--- config.mk ---
export PLATFORM = ihp-sg13g2
export DESIGN_NAME = wave_period_meter
export DESIGN_NICKNAME = d
export VERILOG_FILES = /design/src/rtl/wave_period_meter.sv
export SDC_FILE = /design/constraint.sdc
export NUM_CORES = 1
export LEC_CHECK = 0
export BUFFER_PORTS_ARGS = -buffer_cell sg13g2_buf_2
export CORE_UTILIZATION = 60
export CTS_CLUSTER_SIZE = 7
export DETAILED_ROUTE_END_ITERATION = 16
export PLACE_DENSITY = 0.77
export SYNTH_ARGS = -nofsm -noshare
export SYNTH_HDL_FRONTEND = slang
export SYNTH_SLANG_ARGS = --single-unit
--- constraint.sdc ---
create_clock -name clk -period 5.3 [get_ports clk]
set_clock_uncertainty 0.1 [all_clocks]
set_input_delay 0.265 -clock clk [delete_from_list [all_inputs] [get_ports clk]]
set_output_delay 0.265 -clock clk [all_outputs]
set_load 0.01 [all_outputs]
--- src/rtl/wave_period_meter.sv ---
// Measures the rising-edge period of an asynchronous square wave and reports the average of 2**AVG_LOG2 periods.
// Short edges are rejected as glitches. Loss of signal is declared when no edge arrives within MAX_PERIOD cycles.
module wave_period_meter #(
  parameter int CNT_W      = 20,
  parameter int MIN_PERIOD = 20000,
  parameter int MAX_PERIOD = 500000,
  parameter int AVG_LOG2   = 2
) (
  input  logic             clk,
  input  logic             rst,
  input  logic             wave_in,
  output logic [CNT_W-1:0] period_out,
  output logic             period_valid,
  output logic             signal_present,
  output logic             glitch
);

  localparam int ACC_W = CNT_W + AVG_LOG2;
  localparam int NW    = AVG_LOG2 + 1;

  localparam logic [CNT_W-1:0] MIN_C = CNT_W'(MIN_PERIOD);
  localparam logic [CNT_W-1:0] MAX_C = CNT_W'(MAX_PERIOD);
  localparam logic [CNT_W-1:0] ONE_C = CNT_W'(1);
  localparam logic [NW-1:0]    N_AVG = NW'(1 << AVG_LOG2);

  localparam logic [0:0] S_IDLE    = 1'b0;
  localparam logic [0:0] S_MEASURE = 1'b1;

  logic             r_s1;
  logic             r_s2;
  logic             r_s3;
  logic [0:0]       r_state;
  logic [CNT_W-1:0] r_cnt;
  logic [ACC_W-1:0] r_acc;
  logic [NW-1:0]    r_n;
  logic [CNT_W-1:0] r_period_out;
  logic             r_period_valid;
  logic             r_signal_present;
  logic             r_glitch;

  logic             w_edge;
  logic             w_short;
  logic             w_accept;
  logic             w_timeout;
  logic [ACC_W-1:0] w_acc_sum;
  logic [ACC_W-1:0] w_acc_avg;
  logic [NW-1:0]    w_n_next;
  logic             w_block_done;
  logic [CNT_W-1:0] w_cnt_inc;

  // Two flops resolve metastability; the third flop gives the previous sample for edge detection.
  always_ff @(posedge clk) begin
    if (rst) begin
      r_s1 <= 1'b0;
      r_s2 <= 1'b0;
      r_s3 <= 1'b0;
    end else begin
      r_s1 <= wave_in;
      r_s2 <= r_s1;
      r_s3 <= r_s2;
    end
  end

  assign w_edge       = r_s2 & ~r_s3;
  assign w_short      = (r_cnt < MIN_C);
  assign w_accept     = w_edge & ~w_short & (r_cnt <= MAX_C);
  assign w_timeout    = ~w_edge & (r_cnt == MAX_C);
  assign w_acc_sum    = r_acc + ACC_W'(r_cnt);
  assign w_acc_avg    = w_acc_sum >> AVG_LOG2;
  assign w_n_next     = r_n + NW'(1);
  assign w_block_done = (w_n_next == N_AVG);
  assign w_cnt_inc    = (r_cnt == MAX_C) ? r_cnt : r_cnt + ONE_C;

  always_ff @(posedge clk) begin
    if (rst) begin
      r_state          <= S_IDLE;
      r_cnt            <= '0;
      r_acc            <= '0;
      r_n              <= '0;
      r_period_out     <= '0;
      r_period_valid   <= 1'b0;
      r_signal_present <= 1'b0;
      r_glitch         <= 1'b0;
    end else begin
      r_period_valid <= 1'b0;
      r_glitch       <= 1'b0;
      case (r_state)
        S_IDLE: begin
          if (w_edge) begin
            r_cnt   <= ONE_C;
            r_acc   <= '0;
            r_n     <= '0;
            r_state <= S_MEASURE;
          end
        end
        S_MEASURE: begin
          if (w_edge && w_short) begin
            r_glitch <= 1'b1;
            r_cnt    <= w_cnt_inc;
          end else if (w_accept) begin
            // The edge closing one averaging block also opens the next one.
            r_cnt <= ONE_C;
            if (w_block_done) begin
              r_period_out     <= w_acc_avg[CNT_W-1:0];
              r_period_valid   <= 1'b1;
              r_signal_present <= 1'b1;
              r_acc            <= '0;
              r_n              <= '0;
            end else begin
              r_acc <= w_acc_sum;
              r_n   <= w_n_next;
            end
          end else if (w_timeout) begin
            r_signal_present <= 1'b0;
            r_acc            <= '0;
            r_n              <= '0;
            r_cnt            <= '0;
            r_state          <= S_IDLE;
          end else begin
            r_cnt <= w_cnt_inc;
          end
        end
        default: r_state <= S_IDLE;
      endcase
    end
  end

  assign period_out     = r_period_out;
  assign period_valid   = r_period_valid;
  assign signal_present = r_signal_present;
  assign glitch         = r_glitch;

endmodule

======== Word-level counts from Yosys, hierarchy flattened ========
Index checks and enable logic that the tools add are counted.
storage, ports and cells
  register bits after elaboration ......... 72
  bits in latches ......................... 0
  RAM bits ................................ 0
  memory bits (read-only) ................. 0
  input bits .............................. 3
  output and inout port bits .............. 23
  word-level logic and storage cells ...... 67
  memories ................................ 0
operators by class
  add/sub/neg operators ................... 3
  multipliers ............................. 0
  div/mod/pow operators ................... 0
  order comparisons ....................... 2
  eq/ne operators ......................... 6
  shifts and indexed selects .............. 0
  multiplexer cells ....................... 28
  bitwise operators ....................... 10
  reduce and logical (&&, ||, !) cells .... 7
operators by type and width
  kind                                                               number
  two-way mux 22 bit                                                 5
  two-way mux 20 bit                                                 5
  one-hot mux 22 bit (2 select lines)                                1
  one-hot mux 20 bit (2 select lines)                                1
  adder 22 x 20 -> 22 bit                                            1
  adder 20 x 1 -> 20 bit (second input constant)                     1
  == test 20 x 19 -> 1 bit (second input constant)                   1
  less-or-equal comparator 20 x 19 -> 1 bit (second input constant)  1
  less-than comparator 20 x 15 -> 1 bit (second input constant)      1
  two-way mux 3 bit                                                  5
  two-way mux 1 bit                                                  9
  AND reduction 4 bit                                                2
  inverter 1 bit                                                     6
  one-hot mux 3 bit (2 select lines)                                 1
  AND 1 bit                                                          4
  != test 2 bit (second input constant)                              2
  OR reduction 4 bit                                                 1
  adder 3 x 1 -> 3 bit (second input constant)                       1
  == test 3 bit (second input constant)                              1
  != test 3 x 1 -> 1 bit (second input constant)                     1
  AND reduction 3 bit                                                1
  != test 2 x 1 -> 1 bit (second input constant)                     1
  one-hot mux 1 bit (2 select lines)                                 1
  nonzero test 2 bit                                                 1
  other kinds (2)                                                    2

======== Depth between registers and ports, before layout ========
Gate-level depths: netlist (run 1).
  depth in word-level cells ............... 8
  gate-level depth with buffers ........... 13
  gate-level depth less buffers ........... 10

======== Least setup slack after synthesis (run 1) ========
Ideal clock, no wire load.
  path type ............................... reg2reg
  start ................................... reg r_cnt[2]
  end ..................................... reg r_cnt[18]
  setup time .............................. 126 ps
  arrival time ............................ 1644 ps
  data required time ...................... 5074 ps
  slack ................................... 3430 ps
  stages on the path, launching flop included .. 13
  path buffers ............................ 2
  period minus slack after synthesis ...... 1870 ps
  cells stage by stage .................... dfrbpq_1 -> buf_8 -> and3_1 -> buf_2 -> and4_2 -> and4_1 -> nor2b_2 -> and4_1 -> and2_1 -> and2_1 -> a21oi_1 -> o21ai_1 -> a21oi_1
between the ends
  cells in the longest elaborated chain, start to end .. 7
  elaborated cells between the ends (all ways) .. 14
  those cells by class .................... 1 x add/sub; 2 x order compare; 1 x eq/ne; 5 x mux; 4 x bitwise; 1 x reduce/logical
RTL lines
  what                                     line  source
  from (decl)                              33    logic [CNT_W-1:0] r_cnt;
  from (signal assigned)                   99    r_cnt <= w_cnt_inc;
  from (signal assigned)                   120   r_cnt <= w_cnt_inc;
  less-than comparator 20 x 15 -> 1 bit    65    assign w_short = (r_cnt < MIN_C);
  inverter 1 bit                           66    assign w_accept = w_edge & ~w_short & (r_cnt <= MAX_C);
  AND 1 bit (2 in series)                  66
  two-way mux 20 bit                       100   end else if (w_accept) begin
  two-way mux 20 bit (*)                   97    if (w_edge && w_short) begin
  one-hot mux 20 bit (2 select lines) (*)  87    case (r_state)
Every way passes the cells marked *; elsewhere a longest branch is shown, timed or not.
A chain may end at the register's enable or synchronous reset.

======== Worst setup path after layout (run 1) ========
  start ................................... reg r_cnt[5]
  end ..................................... reg r_period_out[18], in the netlist period_out[18]
between the ends
  cells in the longest elaborated chain, start to end .. 5
  elaborated cells between the ends (all ways) .. 9
  those cells by class .................... 1 x add/sub; 2 x order compare; 4 x bitwise; 2 x reduce/logical
RTL lines
  what                                   line  source
  less-than comparator 20 x 15 -> 1 bit  65
  inverter 1 bit                         66
  AND 1 bit (2 in series)                66
  AND reduction 4 bit (no line)          --
  to (signal assigned)                   104   r_period_out <= w_acc_avg[CNT_W-1:0];
  to (decl)                              36    logic [CNT_W-1:0] r_period_out;
Parallel ways exist; a longest one is shown, timed or not.

==> out/metrics.yaml, run 1 <==
run_status:
  status: "finished, violations left"
  violations: "max-fanout violations"
clock_network:
  hold_buffers: 2
  cts_resized: 0
  clock_latency_ns: 0.34
  cts_root_buf: "buf_4"
  clk_pin_slew_worst_paths_ns: 0.03
  numCtsBuffers: 17
  clk_path_buf_depth: 2
  htreeDepth: 4
  cts_post_setup_buffers_inserted: 0
  cts_tree: "done"
  cts_sinks: 72
global_route:
  metal4_usage: 0.004763
  metal2_usage: 0.2463
  track_usage: 0.09249
  grt_first_pass_wirelength_um: 25440
  grt_max_degree: 17
  antenna_found_initial: 0
  grt_overflow: 0
  gr-usage-metal3: 0.1328
  grt_pass1_vias: 4075
  busiest_layer: "Metal2"
worst_setup_path:
  reg2reg_depth: 12
  reg2reg_to: "period_out[18]"
  startpoint: "r_cnt[5]"
  max_stage_delay_ns: 0.36
  crit_path_start_kind: "flop"
  path_cells: "inv_4 -> nor4_1 -> and4_1 -> nand4_1 -> a21oi_2 -> nand3_1 -> nor2b_1 -> buf_1 -> buf_1 -> buf_1 -> nand3_1 -> a21oi_1"
  critical_path_depth: 12
  crit_end: "period_out[18]"
  worst_ep_required_time_ns: 5.41
  critical-path-top-delay-family: "simple AND/OR/NAND/NOR gates"
  r2r_slack_ns: 2.64
  worstPathMaxFanout: 8
  path_common_cell: "buf_1"
  critPathCaptureType: "flop"
  reg2reg_from: "r_cnt[5]"
  cp_num_buf_inv: 4
  slowest_stage: "nor2b_1"
  crit_arrival_ns: 2.77
  worstSetupPathType: "flop to flop"
logic_synthesis:
  synth_warnings: 1
  netlist.area_leader.share: 0.4095
  synthMuxAreaShare: 0.01053
  synth_area_sq_um: 8615
  yosys_register_bits: 72
  synth_cells: 604
  synth_compound_area_frac: 0.1891
  synth_area_leaders: "dfrbpq_1 41%, o21ai_1 7.8%, nor2_1 5.4%"
  yosysUniqueCellTypes: 36
  synth_comb_area_leader: "simple AND/OR/NAND/NOR gates"
  synth_seq_area_share: 0.4095
  synthSimpleGateAreaFrac: 0.2481
  syn_avg_cell_area_sq_um: 14.26
  synth_top_cell_by_area: "dfrbpq_1"
  synth-xor-area-share: 0.06235
timing:
  whs_ns: 0.1587
  finalHoldViolCount: 0
  fin_tns_setup_ns: 0
  maxSlewHeadroom: 0.8401
  tightest_slew_ns: 0.4011
  setup_viol: 0
  fin_crit_sh: 0.5011
  rsz0062_at_grt: "no"
  fanout_violations: 1
  finalCriticalPeriod_ns: 2.656
  slew_viol_final: 0
  fmax_mhz: 376.6
drt:
  vias: 4398
  wl_per_cell_um: 22.43
  drt_first_iter_violations: 350
  drt_drc_violations_left: 0
  vias_per_cell: 6.177
  wl_um: 15970
  drt_first_pass_iters: 5
  ant_nets: 0
floorplanning:
  die_w_um: 154.8
  die_h_um: 154.8
  start_util: 0.6151
  core_region_area_sq_um: 14010
  tap_cells: 0
  row_count: 31
  io_pins: 26
  die_area_sq_um: 23970
finish:
  nets: 709
  final_layout_size_suffix_gt1_frac: 0.07163
  area_growth_pct: 11.46
  fin_util: 0.6856
  diodes: 0
  final_cells: 712
min_path:
  min_path_cells: 1
  hold_class: "flop to flop"
placement:
  gp_congestion: 0.4844
  numPortBuffers: 25
  dp_hpwl_um: 12020
  place_inst: 685
run:
  cap_violations: 0
pwr:
  p_per_area_nw_per_um2: 121.8
  max-vdd-ir-drop_v: 0.001891
  power_mw: 1.169
  p_leak_nw: 317.2
kinds of logic (layout without fill, tap and decap cells):
logic type / Yosys count / after routing
AO/OA/AOI/OAI: 163 / 163
other: 1 / 72
XOR/XNOR: 37 / 37
flip-flops: 72 / 72
multiplexers: 5 / 5
AND/OR/NAND/NOR: 241 / 241
buffers and inverters: 85 / 122
layer usage:
layer | part of all wire | wire length, um | vias to the layer above
Metal5 | 0.00081 | 13 | -
Metal4 | 0.067 | 1075 | 2
Metal3 | 0.40 | 6373 | 171
Metal2 | 0.53 | 8509 | 1953
Metal1 | - | - | 2272
area by class of cell:
type,count,area [sq um]
Fill cell,708,4404
Multi-Input combinational cell,446,4394
Sequential cell,72,3527
Timing Repair Buffer,69,564.3
Tie cell,72,522.5
Clock buffer,17,391.9
Inverter,28,157.9
Clock inverter,8,43.55
through the flow:
stage,instance area [sq um],worst slack [ns]
after floorplan,9130,3.430
after global placement,9134,2.789
after detailed placement,9134,2.680
after CTS,9602,2.665
after global routing,9602,2.393
final,9602,2.644
worst min-delay path by stage:
| stage | startpoint | to | slack [ns] |
|---|---|---|---|
| global route | r_s1 | r_s2 | 0.17 |
| detailed placement | r_s1 | r_s2 | 0.15 |
| global placement | r_s1 | r_s2 | 0.15 |
| CTS | r_s1 | r_s2 | 0.16 |
| floorplan | r_s1 | r_s2 | 0.15 |
| finish | r_s1 | r_s2 | 0.16 |
cells in the mapped netlist:
| library cell | count |
|---|---|
| or2_1 | 12 |
| and4_1 | 5 |
| a21o_1 | 17 |
| a22oi_1 | 19 |
| xor2_1 | 12 |
| nand2_1 | 47 |
| nand2_2 | 2 |
| buf_1 | 30 |
| tiehi | 1 |
| buf_8 | 3 |
| nand3b_1 | 2 |
| nand4_1 | 13 |
| or3_1 | 7 |
| nand3_1 | 23 |
| mux2_1 | 5 |
| buf_4 | 4 |
| nor2b_1 | 12 |
| buf_2 | 20 |
| inv_4 | 1 |
| nand2b_1 | 5 |
| o21ai_1 | 74 |
| nor2b_2 | 1 |
| xnor2_1 | 25 |
| nor4_1 | 9 |
| nor3_2 | 2 |
| inv_1 | 27 |
| nor3_1 | 17 |
| and4_2 | 1 |
| a21oi_2 | 2 |
| a21oi_1 | 43 |
| and3_1 | 5 |
| and2_1 | 13 |
| dfrbpq_1 | 72 |
| a221oi_1 | 8 |
| or4_1 | 1 |
| nor2_1 | 64 |
worst reg2reg max path, stage delays in order (launching register included):
cell,delay (ns)
dfrbpq_1,0.28
inv_4,0.07
nor4_1,0.14
and4_1,0.19
nand4_1,0.19
a21oi_2,0.15
nand3_1,0.25
nor2b_1,0.36
buf_1,0.23
buf_1,0.19
buf_1,0.20
nand3_1,0.10
a21oi_1,0.08
cells in the final DEF, fill, tap and decap left out:
cell type and count:
nand3b_1 2, nand2b_1 5, mux2_1 5, buf_4 1, o21ai_1 74, and4_1 5, nor2b_1 12, inv_1 35
xor2_1 12, buf_1 42, nand2_2 2, dfrbpq_1 72, and3_1 5, inv_4 1, a22oi_1 19, nand3_1 23
a221oi_1 8, xnor2_1 25, or3_1 7, tiehi 72, and4_2 1, nor2_1 64, nor3_1 17, buf_8 16
nor4_1 9, a21o_1 17, or2_1 12, nand4_1 13, a21oi_2 2, nand2_1 47, nor3_2 2, dlygate4sd3_1 2
nor2b_2 1, buf_2 25, or4_1 1, and2_1 13, a21oi_1 43
flip-flops by register name, indices dropped and copies added, names as in the netlist:
| signal | flops |
|---|---|
| glitch | 1 |
| period_out | 20 |
| period_valid | 1 |
| r_acc | 22 |
| r_cnt | 20 |
| r_n | 3 |
| r_s1 | 1 |
| r_s2 | 1 |
| r_s3 | 1 |
| r_state | 1 |
| signal_present | 1 |
where the power goes:
group          total [mW]  switching (mW)  internal, mW
sequential          0.740         0.00185         0.738
combinational      0.0367          0.0277       0.00891
clock               0.393           0.161         0.232
(Power assumes the default switching activity.)
==> inputs of run 2 (changes only) <==
--- a/config.mk
+++ b/config.mk
@@ -5,11 +5,12 @@
 export SDC_FILE = /design/constraint.sdc
 export NUM_CORES = 1
 export LEC_CHECK = 0
+export ABC_AREA = 1
 export BUFFER_PORTS_ARGS = -buffer_cell sg13g2_buf_2
 export CORE_UTILIZATION = 60
 export CTS_CLUSTER_SIZE = 7
 export DETAILED_ROUTE_END_ITERATION = 16
-export PLACE_DENSITY = 0.77
+export PLACE_DENSITY = 0.78
 export SYNTH_ARGS = -nofsm -noshare
 export SYNTH_HDL_FRONTEND = slang
 export SYNTH_SLANG_ARGS = --single-unit
==> constraint.sdc (replaced) <==
create_clock -name clk -period 2.8 [get_ports clk]
set_clock_uncertainty 0.1 [all_clocks]
set_input_delay 0.14 -clock clk [delete_from_list [all_inputs] [get_ports clk]]
set_output_delay 0.14 -clock clk [all_outputs]
set_load 0.01 [all_outputs]
==> run 2 against run 1 <==
Compared with the run above:
- the run still ends with max-fanout violations unresolved
- combinational power rose by 34%
- sequential power increased by 89%
- non-clock buffer count is 24 lower
- critical path depth rose by 11
- first-iteration DRC count decreased by 35%
- global-route usage down 0.52 points
- area after synthesis down 14%
- maximum frequency increased by 8.7%
- synthesized cell count shrank 12%
- largest cell class is now sequential cells
==> out/metrics.yaml, run 2 <==
timing:
  finalHoldViolCount: 0  # unchanged
  finalCriticalPeriod_ns: 2.442  # was 2.656 ns
  fin_crit_sh: 0.8722  # was 0.5011
  rsz0062_at_grt: "no"  # unchanged
  fmax_mhz: 409.5  # was 376.6 MHz
  fin_tns_setup_ns: 0  # unchanged
  maxSlewHeadroom: 0.8793  # was 0.8401
  fanout_violations: 1  # unchanged
  slew_viol_final: 0  # unchanged
  setup_viol: 0  # unchanged
  tightest_slew_ns: 0.3027  # was 0.4011 ns
global_route:
  grt_pass1_vias: 3563  # was 4075
  grt_overflow: 0  # unchanged
  grt_first_pass_wirelength_um: 21300  # was 25440 um
  antenna_found_initial: 0  # unchanged
  grt_max_degree: 17  # unchanged
  track_usage: 0.08728  # was 0.09249
worst_setup_path:
  slowest_stage: "dfrbpq_1"  # was nor2b_1
  critical-path-top-delay-family: "simple AND/OR/NAND/NOR gates"  # unchanged
  max_stage_delay_ns: 0.24  # was 0.36 ns
  path_cells: "nand2_2 -> o21ai_1 -> nand2_2 -> nand2_2 -> nand2_2 -> nand2b_2 -> nand3b_1 -> nand2b_2 -> nand3b_1 -> nand2_2 -> nand3_1 -> nand2_2 -> nand3_1 -> nand2_2 -> nand3_1 -> nand2_2 -> nand3_1 -> nand2_2 -> nand2_2 -> nand2_2 -> xnor2_1 -> nand2_1 -> nand2_1"  # was inv_4 -> nor4_1 -> and4_1 -> nand4_1 -> a21oi_2 -> nand3_1 -> nor2b_1 -> buf_1 -> buf_1 -> buf_1 -> nand3_1 -> a21oi_1
  worstPathMaxFanout: 5  # was 8
  path_common_cell: "nand2_2"  # was buf_1
  crit_arrival_ns: 2.56  # was 2.77 ns
  worstSetupPathType: "flop to flop"  # unchanged
  crit_path_start_kind: "flop"  # unchanged
  cp_num_buf_inv: 0  # was 4
  critPathCaptureType: "flop"  # unchanged
  worst_ep_required_time_ns: 2.91  # was 5.41 ns
drt:
  drt_drc_violations_left: 0  # unchanged
  ant_nets: 0  # unchanged
  vias: 3586  # was 4398
  maxUsedRoutingLayer: "Metal4"  # was Metal5
  route.metal3.wl_um: 5343  # was 6373 um
  drt_first_iter_violations: 226  # was 350
  vias_per_cell: 5.475  # was 6.177
  drt_first_pass_iters: 4  # was 5
  wl_um: 13000  # was 15970 um
  wl_metal2_um: 7080  # was 8509 um
  wl_per_cell_um: 19.85  # was 22.43 um
  wl_metal4_um: 579  # was 1075 um
clock_network:
  htreeDepth: 4  # unchanged
  cts_tree: "done"  # unchanged
  clock_latency_ns: 0.34  # about the same
  cts_root_buf: "buf_4"  # unchanged
  cts_post_setup_buffers_inserted: 0  # unchanged
  numCtsBuffers: 17  # unchanged
  clk_path_buf_depth: 2  # unchanged
  cts_sinks: 72  # unchanged
  clk_pin_slew_worst_paths_ns: 0.03  # about the same
floorplanning:
  start_util: 0.6123  # was 0.6151
  tap_cells: 0  # unchanged
  core_region_area_sq_um: 12100  # was 14010 sq um
  die_area_sq_um: 21350  # was 23970 sq um
  io_pins: 26  # unchanged
  die_h_um: 146.1  # was 154.8 um
  die_w_um: 146.1  # was 154.8 um
  row_count: 29  # was 31
finish:
  final_layout_size_suffix_gt1_frac: 0.1267  # was 0.07163
  mostFrequentLayoutCells: "107 x nand2_1, 73 x inv_1, 72 x dfrbpq_1, 72 x tiehi, 51 x o21ai_1"  # was 74 x o21ai_1, 72 x dfrbpq_1, 72 x tiehi
  layout_commonest_cell: "nand2_1"  # was o21ai_1
  nFillCells: 593  # was 708
  largest_reg_flops: 22  # unchanged
  nets: 652  # was 709
  multi_input_area_sq_um: 3335  # was 4394 sq um
  largest-register: "r_acc"  # unchanged
  diodes: 0  # unchanged
  area_growth_pct: 16.19  # was 11.46%
  seq_area_sq_um: 3527  # unchanged
placement:
  gp_congestion: 0.4645  # was 0.4844
  dp_hpwl_um: 10140  # was 12020 um
  numPortBuffers: 25  # unchanged
pwr:
  p_per_area_nw_per_um2: 251.8  # was 121.8 nW/um^2
  p_leak_nw: 261.2  # was 317.2 nW
  max-vdd-ir-drop_v: 0.004248  # was 0.001891 V
  power_mw: 2.168  # was 1.169 mW
logic_synthesis:
  synth_top_cell_by_area: "dfrbpq_1"  # unchanged
  syn_avg_cell_area_sq_um: 13.95  # was 14.26 sq um
  synth_warnings: 1  # unchanged
  netlist.area_leader.share: 0.4760  # was 0.4095
  synth_seq_area_share: 0.4760  # was 0.4095
  yosys_register_bits: 72  # unchanged
  synth_cells: 531  # was 604
  yosysMostFrequentCell: "nand2_1"  # was o21ai_1
  synth_area_leaders: "dfrbpq_1 48%, nand2_1 10%, o21ai_1 6.2%"  # was dfrbpq_1 41%, o21ai_1 7.8%, nor2_1 5.4%
  yosys-top-cells-count: "107 x nand2_1, 72 x dfrbpq_1, 65 x inv_1"  # was 74 x o21ai_1, 72 x dfrbpq_1, 64 x nor2_1
  synth_ff_type: "dfrbpq_1"  # unchanged
  yosysUniqueCellTypes: 28  # was 36
  synth_area_sq_um: 7410  # was 8615 sq um
run_status:
  violations: "max-fanout violations"  # unchanged
  status: "finished, violations left"  # unchanged
run:
  cap_violations: 0  # unchanged
min_path:
  hold_class: "flop to flop"  # unchanged
-- run 2: cell count changes after synthesis, sizes merged, moves of 13 or more --
cell and delta:
a21o -17, nor2 -15, nand2b +18, xnor2 -13, nor3 -15, a22oi -15, nand2 +78, o21ai -23
inv +43, buf -40
-- run 2: path summary, 6_finish.rpt --
check            from        end  slack (ns)  cells past startpoint
min              r_s1       r_s2        0.16                      1
min reg2reg      r_s1       r_s2        0.16                      1
max reg2reg  r_cnt[0]  r_acc[19]        0.36                     23
max          r_cnt[0]  r_acc[19]        0.36                     23
-- run 2: cell families after synthesis --
kind of cell | count (synthesis) | synth area share
XOR/XNOR | 19 | 0.03722
AO/OA/AOI/OAI | 103 | 0.1300
flip-flops | 72 | 0.4760
buffers and inverters | 88 | 0.07297
other | 1 | 0.0009795
AND/OR/NAND/NOR | 248 | 0.2828
-- run 2: timing repair --
action | CTS | global route
hold buffers | 2 | 0
hold endpoints to repair | 4 | 0
gates resized for setup | 0 | 0
-- run 2: area by class of cell --
type	count	share of cell area
Inverter	71	0.04615
Clock inverter	8	0.005058
Clock buffer	17	0.04552
Tie cell	72	0.06070
Multi-Input combinational cell	370	0.3874
Sequential cell	72	0.4097
Timing Repair Buffer	45	0.04552
-- run 2: through the flow --
step                      instance area, sq um    util  cells  setup WS [ns]  hold slack [ns]
after CTS                                 8609  0.7114    655         0.3842           0.1635
after floorplan                           7925       -    602         0.8343           0.1301
after global routing                      8609  0.7114    655        0.08093           0.1736
after global placement                    8141  0.6727    628         0.5363           0.1490
after detailed placement                  8141  0.6727    628         0.4212           0.1526
final                                     8609  0.7114    655         0.3578           0.1616
-- run 2: per-layer routing --
| metal | up-vias | GRT usage |
|---|---|---|
| Metal1 | 1935 | - |
| Metal2 | 1543 | 0.2314 |
| Metal3 | 108 | 0.1281 |
| Metal4 | 0 | 0.002816 |
| Metal5 | - | 0 |
-- run 2: worst reg2reg max path: stages (launching register included) --
cell and delay (ns):
dfrbpq_1 0.24, nand2_2 0.11, o21ai_1 0.18, nand2_2 0.11, nand2_2 0.06, nand2_2 0.06, nand2b_2 0.04, nand3b_1 0.12
nand2b_2 0.06, nand3b_1 0.14, nand2_2 0.07, nand3_1 0.12, nand2_2 0.06, nand3_1 0.11, nand2_2 0.06, nand3_1 0.14
nand2_2 0.06, nand3_1 0.09, nand2_2 0.07, nand2_2 0.05, nand2_2 0.04, xnor2_1 0.13, nand2_1 0.08, nand2_1 0.04
-- run 2: where the power goes --
group | switching, mW | internal, mW | total (mW)
Sequential | 0.00239 | 1.40 | 1.40
Clock | 0.282 | 0.439 | 0.721
Combinational | 0.0389 | 0.0102 | 0.0492
